### src/rtl/mem_arbiter.sv
// Arbitrates an instruction-fetch port and a data port onto one single-ported memory,
// with anti-starvation for the fetch port and a BUSY timeout that aborts stuck accesses.
module mem_arbiter #(
   parameter int STARVE_LIMIT = 4,
   parameter int TIMEOUT      = 16
) (
   input  logic        clk,
   input  logic        rst,
   input  logic        i_req,
   input  logic [31:0] i_addr,
   input  logic        d_req,
   input  logic        d_we,
   input  logic [31:0] d_addr,
   input  logic [31:0] d_wdata,
   output logic        mem_req,
   output logic        mem_we,
   output logic [31:0] mem_addr,
   output logic [31:0] mem_wdata,
   input  logic        mem_ack,
   input  logic [31:0] mem_rdata,
   output logic        i_done,
   output logic        d_done,
   output logic        i_err,
   output logic        d_err,
   output logic [31:0] i_rdata,
   output logic [31:0] d_rdata,
   output logic        stall_if,
   output logic        stall_mem
);

   localparam int SW = $clog2(STARVE_LIMIT + 1);
   localparam int TW = $clog2(TIMEOUT + 1);
   localparam logic [SW-1:0] STARVE_MAX = SW'(STARVE_LIMIT);
   localparam logic [SW-1:0] STARVE_ONE = SW'(1);
   localparam logic [TW-1:0] TMO_LAST   = TW'(TIMEOUT - 1);
   localparam logic [TW-1:0] TMO_ONE    = TW'(1);

   typedef enum logic [1:0] {
      IDLE = 2'd0,
      BUSY = 2'd1,
      RESP = 2'd2
   } state_t;

   state_t        state, state_nx;
   logic [SW-1:0] starve_cnt, starve_nx;
   logic [TW-1:0] tmo_cnt, tmo_nx;
   logic          abort, abort_nx;
   logic          owner_d, owner_nx;
   logic          we, we_nx;
   logic [31:0]   addr, addr_nx;
   logic [31:0]   wdata, wdata_nx;
   logic [31:0]   i_rdata_nx, d_rdata_nx;
   logic          i_done_nx, d_done_nx, i_err_nx, d_err_nx;
   logic          pick_d;

   assign mem_addr  = addr;
   assign mem_wdata = wdata;
   assign stall_if  = i_req & ~i_done & ~i_err;
   assign stall_mem = d_req & ~d_done & ~d_err;

   // Next-state, arbitration and completion logic; done/err are set on entry to RESP
   always_comb begin
      state_nx   = state;
      starve_nx  = starve_cnt;
      tmo_nx     = tmo_cnt;
      abort_nx   = abort;
      owner_nx   = owner_d;
      we_nx      = we;
      addr_nx    = addr;
      wdata_nx   = wdata;
      i_rdata_nx = i_rdata;
      d_rdata_nx = d_rdata;
      i_done_nx  = 1'b0;
      d_done_nx  = 1'b0;
      i_err_nx   = 1'b0;
      d_err_nx   = 1'b0;
      pick_d     = 1'b0;
      case (state)
         IDLE: begin
            if (i_req | d_req) begin
               pick_d   = d_req & (~i_req | (starve_cnt != STARVE_MAX));
               owner_nx = pick_d;
               state_nx = BUSY;
               if (pick_d) begin
                  addr_nx  = d_addr;
                  we_nx    = d_we;
                  wdata_nx = d_wdata;
                  if (i_req) begin
                     starve_nx = starve_cnt + STARVE_ONE;
                  end else begin
                     starve_nx = starve_cnt;
                  end
               end else begin
                  addr_nx   = i_addr;
                  we_nx     = 1'b0;
                  wdata_nx  = 32'h0000_0000;
                  starve_nx = {SW{1'b0}};
               end
            end else begin
               state_nx = IDLE;
            end
         end
         BUSY: begin
            tmo_nx = tmo_cnt + TMO_ONE;
            if (mem_ack) begin
               state_nx  = RESP;
               abort_nx  = 1'b0;
               d_done_nx = owner_d;
               i_done_nx = ~owner_d;
               if (~we & owner_d) begin
                  d_rdata_nx = mem_rdata;
               end else if (~we) begin
                  i_rdata_nx = mem_rdata;
               end else begin
                  d_rdata_nx = d_rdata;
               end
            end else if (tmo_cnt == TMO_LAST) begin
               state_nx = RESP;
               abort_nx = 1'b1;
               d_err_nx = owner_d;
               i_err_nx = ~owner_d;
            end else begin
               state_nx = BUSY;
            end
         end
         RESP: begin
            state_nx = IDLE;
            tmo_nx   = {TW{1'b0}};
            abort_nx = 1'b0;
         end
         default: begin
            state_nx = IDLE;
         end
      endcase
   end

   // State and output registers; memory strobes follow the state being entered
   always_ff @(posedge clk) begin
      if (rst) begin
         state      <= IDLE;
         starve_cnt <= {SW{1'b0}};
         tmo_cnt    <= {TW{1'b0}};
         abort      <= 1'b0;
         owner_d    <= 1'b0;
         we         <= 1'b0;
         addr       <= 32'h0000_0000;
         wdata      <= 32'h0000_0000;
         i_rdata    <= 32'h0000_0000;
         d_rdata    <= 32'h0000_0000;
         i_done     <= 1'b0;
         d_done     <= 1'b0;
         i_err      <= 1'b0;
         d_err      <= 1'b0;
         mem_req    <= 1'b0;
         mem_we     <= 1'b0;
      end else begin
         state      <= state_nx;
         starve_cnt <= starve_nx;
         tmo_cnt    <= tmo_nx;
         abort      <= abort_nx;
         owner_d    <= owner_nx;
         we         <= we_nx;
         addr       <= addr_nx;
         wdata      <= wdata_nx;
         i_rdata    <= i_rdata_nx;
         d_rdata    <= d_rdata_nx;
         i_done     <= i_done_nx;
         d_done     <= d_done_nx;
         i_err      <= i_err_nx;
         d_err      <= d_err_nx;
         mem_req    <= (state_nx == BUSY);
         mem_we     <= (state_nx == BUSY) & we_nx;
      end
   end

endmodule

### config.mk
export PLATFORM = ihp-sg13g2
export DESIGN_NAME = mem_arbiter
export DESIGN_NICKNAME = d
export VERILOG_FILES = /design/src/rtl/mem_arbiter.sv
export SDC_FILE = /design/constraint.sdc
export NUM_CORES = 1
export LEC_CHECK = 0
export ABC_AREA = 1
export ABC_CLOCK_PERIOD_IN_PS = 1100
export BUFFER_PORTS_ARGS = -buffer_cell sg13g2_buf_2
export CAP_MARGIN = 20
export CORE_MARGIN = 22
export CORE_UTILIZATION = 48
export CTS_BUF_LIST = sg13g2_buf_8 sg13g2_buf_16
export CTS_CLUSTER_DIAMETER = 40
export CTS_CLUSTER_SIZE = 6
export DETAILED_ROUTE_END_ITERATION = 6
export GPL_ROUTABILITY_DRIVEN = 0
export PLACE_DENSITY = 0.82
export SLEW_MARGIN = 5
export SYNTH_ARGS = -nofsm -noshare
export SYNTH_HDL_FRONTEND = slang
export SYNTH_SLANG_ARGS = --single-unit
### constraint.sdc
create_clock -name clk -period 1.1 [get_ports clk]
set_clock_uncertainty 0.1 [all_clocks]
set_input_delay 0.22 -clock clk [delete_from_list [all_inputs] [get_ports clk]]
set_output_delay 0.22 -clock clk [all_outputs]
set_load 0.02 [all_outputs]
### Yosys cells after proc, flatten, opt, wreduce, memory -nomap -nowiden

Cells that the tools add are included.

| cells by class | value |
|---|---|
| add/sub/neg operators | 2 |
| equality and inequality tests | 6 |
| muxes and demuxes | 12 |
| bitwise gates (word level) | 20 |
| reduce and logical (&&, ||, !) cells | 8 |

Operator list:

| cell | number |
|---|---|
| $mux W32 | 2 |
| $not A1 Y1 | 11 |
| $pmux W5 S2 | 1 |
| $and A1 B1 Y1 | 7 |
| $mux W3 | 2 |
| $reduce_and A3 Y1 | 2 |
| $add A5 B1 Y5 const B | 1 |
| $eq A5 B4 Y1 const B | 1 |
| $eq A2 B1 Y1 const B | 2 |
| $mux W1 | 4 |
| $mux W2 | 2 |
| $pmux W2 S2 | 1 |
| $reduce_and A4 Y1 | 1 |
| $reduce_or A4 Y1 | 1 |
| $add A3 B1 Y3 const B | 1 |
| $ne A3 B3 Y1 const B | 1 |
| $reduce_or A3 Y1 | 1 |
| $eq A2 B2 Y1 const B | 1 |
| $logic_not A2 Y1 | 1 |
| $ne A2 B2 Y1 const B | 1 |
| $or A1 B1 Y1 | 2 |
| $reduce_and A2 Y1 | 1 |
| $reduce_bool A2 Y1 | 1 |

| word-level totals | value |
|---|---|
| flip-flop bits (word level) | 146 |
| input port bits | 134 |
| output and inout port bits | 136 |
| logic and storage cells | 63 |

### Logic depth before layout (Yosys ltp)

Gate-level depths: netlist of the first run.

| logic depth | value |
|---|---|
| depth after elaboration | 7 |
| gate-level depth with buffers | 9 |
| gate-level depth less buffers | 7 |

### Worst setup path before layout of the first run

No wires, ideal clock.

| timing path | value |
|---|---|
| kind | reg2reg |
| start | register state[0] |
| end | register i_rdata[0] |
| setup time | 0.119 ns |
| data arrival time | 0.865 ns |
| required time | 0.881 ns |
| path slack | 0.016 ns |
| cell stages (with the launch flop) | 8 |
| path buffers | 2 |
| period minus slack after synthesis | 1.084 ns |
| cell sequence | dfrbpq_1 nand2_2 nor3_2 and2_1 buf_8 buf_16 nor2_2 nor2_2 |

| between the ends | value |
|---|---|
| word-level cells in the longest chain between the ends | 2 |

RTL lines:

| element | line | RTL |
|---|---|---|
| start: declaration | 44 | `state_t state, state_nx;` |
| start signal: assignment | 157 | `state <= state_nx;` |
| $eq A2 B1 Y1 | 78 | `case (state)` |
| $reduce_and A4 Y1 (no line) | n/a |  |
| end signal: assignment | 165 | `i_rdata <= i_rdata_nx;` |
| end: declaration | 25 | `output logic [31:0] i_rdata,` |

Every way passes these cells.
A chain may end at the register's enable or synchronous reset.

### Worst setup path after layout of the first run

| timing path | value |
|---|---|
| start | register state[0] |
| end | register addr[17], in the netlist mem_addr[17] |

| between the ends | value |
|---|---|
| word-level cells in the longest chain between the ends | 2 |

RTL lines:

| element | line | RTL |
|---|---|---|
| $logic_not A2 Y1 | 78 |  |
| $reduce_and A2 Y1 (no line) | n/a |  |
| end signal: assignment | 163 | `addr <= addr_nx;` |
| end: declaration | 50 | `logic [31:0] addr, addr_nx;` |

Every way passes these cells.

==> impl_metrics.toml, run 1 <==
[outcome]
status = "complete, but fails checks"
failed_checks = "max-fanout violations, negative setup slack"

[clocking]
clk_path_buf_depth = 3
root_buffer = "buf_8"
insertion_delay_ns = 0.37
clock-sinks = 145
h-tree-depth = 5
clk_pin_slew_ns = 0.03
cts_buffers = 49
cts_tree = "built"

[sta]
slew_headroom_pct = 88.8
slew_violations = 0
timing.final.ws_setup_ns = -0.0652
setup_viol = 55
clock.fmax_mhz = 858
rsz0062_at_grt = "yes"
worst_pin_slew_ns = 0.282
layout_min_cycle_time_ns = 1.17
drv_fanout = 1
final_hold_viol_count = 0
post-route-period-util_pct = 106

[cells_and_area]
nNetsFinal = 1649
insertedDiodeCount = 0
finish.utilization_pct = 75.8
drive_gt1_share_pct = 40.1
n_fill_cell = 1166
syn2layout_area_growth_pct = 56.6

[logic_synthesis]
netlist_instances = 902
synth-seq-area-share_pct = 50.5
netlist_area_um2 = 14100
yosys-top-cells-area = "dfrbpq_1 (50%), nor2_2 (9.4%), nand2_1 (9.1%), nand3_1 (8.6%), a21oi_1 (4.6%)"
synthTopCellsByCount = "nand2_1 (177), dfrbpq_1 (145), nand3_1 (133), nor2_2 (122)"
yosys_warnings = 1
yosys.area.top_type = "dfrbpq_1"
ys.flop_type = "dfrbpq_1"
synthDominantCellAreaShare_pct = 50.5
yosysUniqueCellTypes = 24
syn_area_per_cell_um2 = 15.6
post-synth-top-count-cell = "nand2_1"
yosys_register_bits = 145

[hold_path]
min_from = "i_addr[6]"
hp-class = "input port to register"
holdPathStages = 4
whs_endpoint = "mem_addr[6]$_SDFFE_PP0P_"

[placement]
port_buffers = 269
dpl_worst_slack_ns = -0.139
place_hpwl_um = 27200

[power_and_ir_drop]
total_leakage_power_nw = 668
total_power_mw = 16.4
peakVddDrop_mv = 11.9
powerDensity_nw_per_um2 = 745

[worst_setup_path]
r2r_start = "state[0]$_SDFF_PP0_"
endpoint_kind = "register"
r2r_slack_ns = -0.07
slowest_stage = "dfrbpq_2"
path_max_fanout = 8
worstSetupPathType = "register to register"
reg2reg_to = "mem_addr[17]$_SDFFE_PP0P_"
worstSetupStartpointType = "register"
crit_chain = "nor2_2 -> o21ai_1 -> buf_2 -> buf_8 -> buf_16 -> a21oi_2 -> nor2b_1"
required_ns = 1.25
arrival_ns = 1.31
rr_worst_depth = 7
max_stage_delay_ns = 0.21

[drt]
wire_per_inst_um = 27.1
first_iter_violations = 666
first_pass_iters = 4
vias = 8220
vias_per_cell = 5.38
drc = 0
wirelength_um = 41400
ant_nets = 0

[global_routing]
first_global_vias = 7879
grt_overflow = 0
antenna_found_initial = 0
grt_pass1_wl_um = 55100
grt_max_degree = 17
track_usage_pct = 10.5

[run]
maxCapViolCount = 0

[floorplan]
tapCellCount = 0
core_um2 = 29100
start_util_pct = 48.4
die_h_um = 215
die_x_um = 215
rows = 45
die_area_um2 = 46300
ios = 270
-- worst max-delay path: cells and delay by family (launching register included) --
kind / cells / cell delay (ns)
buffers and inverters: 3 / 0.33
and+or+nand+nor: 2 / 0.21
DFF: 1 / 0.21
AOI/OAI and AO/OA: 2 / 0.20
-- area by class of cell --
cell class                 count  area (um2)  share of cell area (%)
clock buffer                  49        1500                    6.83
clock inverter                15        81.6                   0.371
inverter                      77         446                    2.03
multi-input combinational    613        5700                    25.9
sequential                   145        7120                    32.3
tie                          145        1050                    4.78
timing repair buffer         484        6130                    27.8
-- routing by layer --
metal	GRT usage, %	up-vias	share of wire [%]	wire length [um]
Metal4	0.634	4	6.6	2720
Metal1	-	4051	-	-
Metal3	15.5	351	39	16300
Metal5	0	-	0.085	35
Metal2	27.6	3814	54	22400
-- power by group --
group / switching (mW) / internal [mW] / total (mW)
Clock: 1.96 / 4.35 / 6.31
Sequential: 0.144 / 7.56 / 7.71
Combinational: 1.20 / 1.20 / 2.40
Total: 3.30 / 13.1 / 16.4
-- flip-flops by register name (all words and copies together) (netlist names) --
name,cells
owner_d,1
we,1
mem_we,1
i_err,1
i_rdata,32
state,2
d_err,1
mem_addr,32
d_rdata,32
tmo_cnt,5
d_done,1
starve_cnt,3
mem_wdata,32
i_done,1
-- what timing repair did --
action                     CTS  global route
hold endpoints to repair    50             0
cloned                       0             0
hold buffers                58             0
setup endpoints to repair  121           120
pin swaps                    4            70
setup buffers                7            15
resized for setup           22           118
-- metrics by stage --
| stage | instance area (um2) | cells | hold slack (ns) | TNS (ns) |
|---|---|---|---|---|
| floorplan | 15100 | 1046 | 0.187 | 0 |
| global placement | 18300 | 1384 | 0.190 | -7.65 |
| detailed placement | 18300 | 1384 | 0.191 | -9.28 |
| CTS | 21000 | 1513 | 0.00162 | -0.0264 |
| global route | 22000 | 1528 | 0.00213 | -6.13 |
| finish | 22000 | 1528 | 0.0166 | -0.900 |
-- how the worst max path moves through the flow --
stage | from | end | slack (ns)
after floorplan | state[0]$_SDFF_PP0_ | i_rdata[0]$_SDFFE_PP0P_ | 0.02
after global placement | d_req | mem_wdata[4]$_SDFFE_PP0P_ | -0.10
after detailed placement | d_req | mem_wdata[10]$_SDFFE_PP0P_ | -0.14
after CTS | d_err$_SDFF_PP0_ | stall_mem | -0.01
after global routing | state[0]$_SDFF_PP0_ | mem_wdata[14]$_SDFFE_PP0P_ | -0.12
final | state[0]$_SDFF_PP0_ | mem_addr[17]$_SDFFE_PP0P_ | -0.07
-- cells by family (layout without fill, tap and decap cells) --
family | after synthesis | after routing | share of synthesized area (%)
xor gates and xnor gates | 1 | 1 | 0.103
AOI/OAI and AO/OA | 74 | 74 | 4.77
DFF | 145 | 145 | 50.5
and+or+nand+nor | 538 | 538 | 33.8
buffers and inverters | 143 | 625 | 10.7
other | 1 | 145 | 0.0516
-- cell usage in the layout (no fill, tap or decap), types with 17 or more instances in the layout --
cell type and instances:
a21oi_1 47, a21oi_2 25, buf_1 60, buf_16 32, buf_2 289, buf_8 90
dfrbpq_1 136, dlygate4sd3_1 58, inv_1 85, nand2_1 169, nand3_1 133, nor2_1 17
nor2_2 125, nor2b_1 52, tiehi 145
No activity file was read; power rests on OpenSTA's default activity.
==> inputs of run 2 (changes only) <==
Settings changed: ABC_CLOCK_PERIOD_IN_PS 1100 to 1400, CORE_UTILIZATION 48 to 57, PLACE_DENSITY 0.82 to 0.91.
Clock period 1.1 ns to 1.4 ns, I/O delays scaled along.
==> run 2 against run 1 <==
Effect of this change: the flow finishes with violations (max-fanout violations); final cell count is 4.3% lower; clock-buffer cell count is the same; critical path depth is 1 higher; clock power is 22% lower; sequential share of layout area grew 3.9 points; non-clock buffer count is 66 lower; global-route usage is 1.6 points higher; sequential power fell by 22%; cell area down 11%; first-iteration DRC count fell by 7.1%; maximum frequency fell by 9.9%; critical path type unchanged; largest power group unchanged.
==> impl_metrics.toml, run 2 (same netlist as run 1, synthesis figures left out) <==
[outcome]
status = "complete, but fails checks"
failed_checks = "max-fanout violations"

[global_routing]
first_global_vias = 7639
grt_overflow = 0
grt_max_degree = 17
antenna_found_initial = 0
grt_pass1_wl_um = 55000
track_usage_pct = 12.1

[floorplan]
die_area_um2 = 40400
core_um2 = 24300
rows = 41
die_x_um = 201
tapCellCount = 0
ios = 270
start_util_pct = 57.8
die_h_um = 201

[sta]
drv_fanout = 1
clock.fmax_mhz = 773
setup_viol = 0
worst_pin_slew_ns = 0.244
whs_ns = 0.0392
final_hold_viol_count = 0
slew_violations = 0
slew_headroom_pct = 90.3
post-route-period-util_pct = 92.4
layout_min_cycle_time_ns = 1.29
rsz0062_at_grt = "no"

[clocking]
root_buffer = "buf_8"
h-tree-depth = 5
cts_tree = "built"
cts_buffers = 49
clk_pin_slew_ns = 0.03
insertion_delay_ns = 0.37
clk_path_buf_depth = 3
clock-sinks = 145

[cells_and_area]
n_fill_cell = 940
finish.utilization_pct = 80.8
insertedDiodeCount = 0
fin_area_um2 = 19600
syn2layout_area_growth_pct = 39.6
layout_common_cells = "buf_2 (287), nand2_1 (177), dfrbpq_1 (145), tiehi (145), nand3_1 (133)"
drive_gt1_share_pct = 32.8
fin_cells = 1462
nNetsFinal = 1583
layout_commonest_cell = "buf_2"

[run]
maxCapViolCount = 0

[worst_setup_path]
arrival_ns = 1.44
worstSetupStartpointType = "register"
path_max_fanout = 8
slowest_stage = "dfrbpq_1"
r2r_slack_ns = 0.11
crit_top_cell = "buf_2"
max_stage_delay_ns = 0.24
endpoint_kind = "register"
crit_chain = "nand2_2 -> nor3_2 -> buf_2 -> buf_2 -> buf_1 -> nand3_1 -> nand2_1 -> nor2_1"
worstSetupPathType = "register to register"
required_ns = 1.55

[drt]
wire_per_inst_um = 26.6
drc = 0
vias_per_cell = 5.36
first_pass_iters = 4
ant_nets = 0
first_iter_violations = 619
vias = 7832
wirelength_um = 38900

[hold_path]
hp-class = "input port to register"

[power_and_ir_drop]
total_power_mw = 12.4
total_leakage_power_nw = 459
powerDensity_nw_per_um2 = 632
peakVddDrop_mv = 8.95

[placement]
port_buffers = 269
dp.cells = 1362
placement.cell_area_um2 = 17500
place_hpwl_um = 27500
[run 2: cell types whose count changed in the layout (fill, tap and decap cells not counted), moves of 16 or more]
cell / delta
a21oi_1: +25
buf_8: -48
a21oi_2: -25
buf_1: +26
dlygate4sd3_1: -25
buf_16: -16
[run 2: where the power goes]
group	internal [mW]	switching [mW]
Sequential	5.94	0.108
Combinational	0.597	0.831
Clock	3.42	1.52
Total	9.95	2.46
[run 2: worst max-delay path, delay by kind of cell, from the launching register on]
kind	cells	cell delay, ns
AND/OR/NAND/NOR	5	0.44
buffers and inverters	3	0.39
flip-flops	1	0.24
[run 2: per-layer routing]
metal / part of all wire (%) / GRT usage [%] / wire (um)
Metal2: 52 / 31.9 / 20400
Metal3: 41 / 17.9 / 16100
Metal4: 6.0 / 0.391 / 2330
Metal5: 0.21 / 0 / 81
[run 2: worst paths after layout]
check / start / end / cells after the start
worst max-delay path: state[0]$_SDFF_PP0_ / i_rdata[31]$_SDFFE_PP0P_ / 8
worst min-delay path: d_req / starve_cnt[1]$_SDFFE_PP0P_ / 3
worst max register to register: state[0]$_SDFF_PP0_ / i_rdata[31]$_SDFFE_PP0P_ / 8
worst min register to register: mem_wdata[26]$_SDFFE_PP0P_ / mem_wdata[26]$_SDFFE_PP0P_ / 2
[run 2: repair_timing]
item | CTS | global route
hold endpoints to repair | 22 | 11
hold buffers | 22 | 11
setup buffers | 2 | 1
setup endpoints to repair | 11 | 37
cloned | 0 | 0
pin swaps | 1 | 2
resized for setup | 2 | 1
[run 2: layout make-up]
class	count	area, um2	area share [%]
Sequential cell	145	7100	36.2
Multi-Input combinational cell	613	5450	27.7
Timing Repair Buffer	418	4020	20.5
Clock buffer	49	1500	7.66
Tie cell	145	1050	5.36
Inverter	77	432	2.20
Clock inverter	15	81.6	0.416
[run 2: through the flow]
stage / worst slack, ns / setup TNS (ns)
5_1_grt: 0.0230 / 0
4_1_cts: 0.00608 / 0
3_5_place_dp: -0.110 / -0.605
3_3_place_gp: 0.0861 / 0
2_1_floorplan: 0.316 / 0
6_report: 0.106 / 0
==> inputs of run 3 (changes only) <==
Settings changed: CORE_UTILIZATION 57 to 40, PLACE_DENSITY 0.91 to 0.68.
==> run 3 against run 2 <==
Effect of this change: the flow still finishes with violations (max-fanout violations); sequential share of layout area decreased by 0.30 points; final cell count barely moved; non-clock buffer count decreased by 1; via count decreased by 11%; register-to-register slack worse by 0.02 ns; sequential power barely moved; global-route usage shrank 3.6 points; critical path depth fell by 6; first-iteration DRC count shrank 57%; routed wire length decreased by 11%; largest cell class unchanged; highest routed layer is now Metal4.
==> impl_metrics.toml, run 3 (same netlist as run 1, synthesis figures left out) <==
[floorplan]
core_um2 = 34700
rows = 49
die_x_um = 232
die_h_um = 232
ios = 270
tapCellCount = 0
start_util_pct = 40.6
die_area_um2 = 53600

[cells_and_area]
layout_common_cells = "buf_2 (292), nand2_1 (177), dfrbpq_1 (145), tiehi (145), nand3_1 (133)"
drive_gt1_share_pct = 33.9
insertedDiodeCount = 0
layout_commonest_cell = "buf_2"
fin_cells = 1461
syn2layout_area_growth_pct = 40.8
nNetsFinal = 1582
fin_area_um2 = 19800

[power_and_ir_drop]
powerDensity_nw_per_um2 = 624
peakVddDrop_mv = 15.9
total_power_mw = 12.4
total_leakage_power_nw = 1050

[clocking]
clk_path_buf_depth = 3
insertion_delay_ns = 0.37
cts_buffers = 49
clk_pin_slew_ns = 0.03
clock-sinks = 145
h-tree-depth = 5
root_buffer = "buf_8"
cts_tree = "built"

[run]
maxCapViolCount = 0

[drt]
first_pass_iters = 4
wirelength_um = 34600
vias = 6976
first_iter_violations = 264
vias_per_cell = 4.77
drc = 0
metal4_length_um = 386
ant_nets = 0
wire_per_inst_um = 23.7
routed-wl-metal3_um = 15700
metal2_length_um = 18500

[worst_setup_path]
worstSetupPathType = "register to output port"
arrival_ns = 0.93
reg2reg_to = "d_rdata[6]$_SDFFE_PP0P_"
endpoint_kind = "output port"
required_ns = 1.02
r2r_slack_ns = 0.09
r2r_start = "state[0]$_SDFF_PP0_"
path_max_fanout = 2
worstSetupStartpointType = "register"
rr_worst_depth = 8

[outcome]
status = "complete, but fails checks"
failed_checks = "max-fanout violations"

[hold_path]
whs_endpoint = "mem_wdata[13]$_SDFFE_PP0P_"
min_from = "d_wdata[13]"
hp-class = "input port to register"
holdPathStages = 3

[sta]
clock.fmax_mhz = 761
worst_pin_slew_ns = 0.214
layout_min_cycle_time_ns = 1.31
drv_fanout = 1
final_hold_viol_count = 0
slew_violations = 0
slew_headroom_pct = 91.5
post-route-period-util_pct = 93.8
setup_viol = 0
whs_ns = 0.0168
finalSetupTns_ns = 0

[global_routing]
antenna_found_initial = 0
track_usage_pct = 8.52
grt_pass1_wl_um = 52000
grt_max_degree = 17
first_global_vias = 7464
grt_overflow = 0

[placement]
dp.cells = 1360
port_buffers = 269
placement.cell_area_um2 = 17700
place_hpwl_um = 27900
## run 3: cell types whose count changed in the layout (fill, tap and decap cells not counted)
cell / before / now
dlygate4sd3_1: 33 / 31
buf_8: 42 / 53
buf_2: 287 / 292
buf_1: 86 / 71
## run 3: layer usage
layer	vias up	GRT usage [%]	share of wire [%]
Metal1	3919	-	-
Metal4	0	0.203	1.1
Metal3	63	13.9	45
Metal5	-	0	0
Metal2	2994	20.7	54
## run 3: critical path, cell delays in order, from the launching register on
cell	delay [ns]
dfrbpq_1	0.21
nor3_1	0.20
buf_2	0.16
## run 3: per-stage QoR
step / setup slack (ns) / util (%)
floorplan: 0.316 / -
global placement: 0.0477 / 50.8
detailed placement: -0.00881 / 50.9
CTS: 0.0146 / 56.9
global route: -0.00707 / 57.1
finish: 0.0863 / 57.1
## run 3: cell type report
cell class	count	area, um2
Sequential cell	145	7100
Clock inverter	15	81.6
Clock buffer	49	1500
Multi-Input combinational cell	613	5450
Fill cell	1994	14900
Tie cell	145	1050
Inverter	77	432
Timing Repair Buffer	417	4190
## run 3: worst max-delay path by stage
stage,from,endpoint,slack (ns),cells after the start
final,d_err$_SDFF_PP0_,stall_mem,0.09,2
after global routing,state[0]$_SDFF_PP0_,d_rdata[6]$_SDFFE_PP0P_,-0.007,8
after CTS,state[0]$_SDFF_PP0_,i_rdata[20]$_SDFFE_PP0P_,0.01,8
after detailed placement,mem_ack,i_rdata[20]$_SDFFE_PP0P_,-0.009,9
after global placement,mem_ack,i_rdata[9]$_SDFFE_PP0P_,0.05,8
after floorplan,state[0]$_SDFF_PP0_,i_rdata[0]$_SDFFE_PP0P_,0.32,7
## run 3: timing repair
item / CTS / global route
hold endpoints to repair: 29 / 1
hold buffers: 30 / 1
setup buffers: 0 / 6
gates resized for setup: 0 / 3
endpoints found under the setup margin: 0 / 19
## run 3: where the power goes
group / total [mW] / internal [mW] / switching [mW]
combinational: 1.42 / 0.630 / 0.785
clock: 4.90 / 3.42 / 1.49
sequential: 6.04 / 5.94 / 0.0979
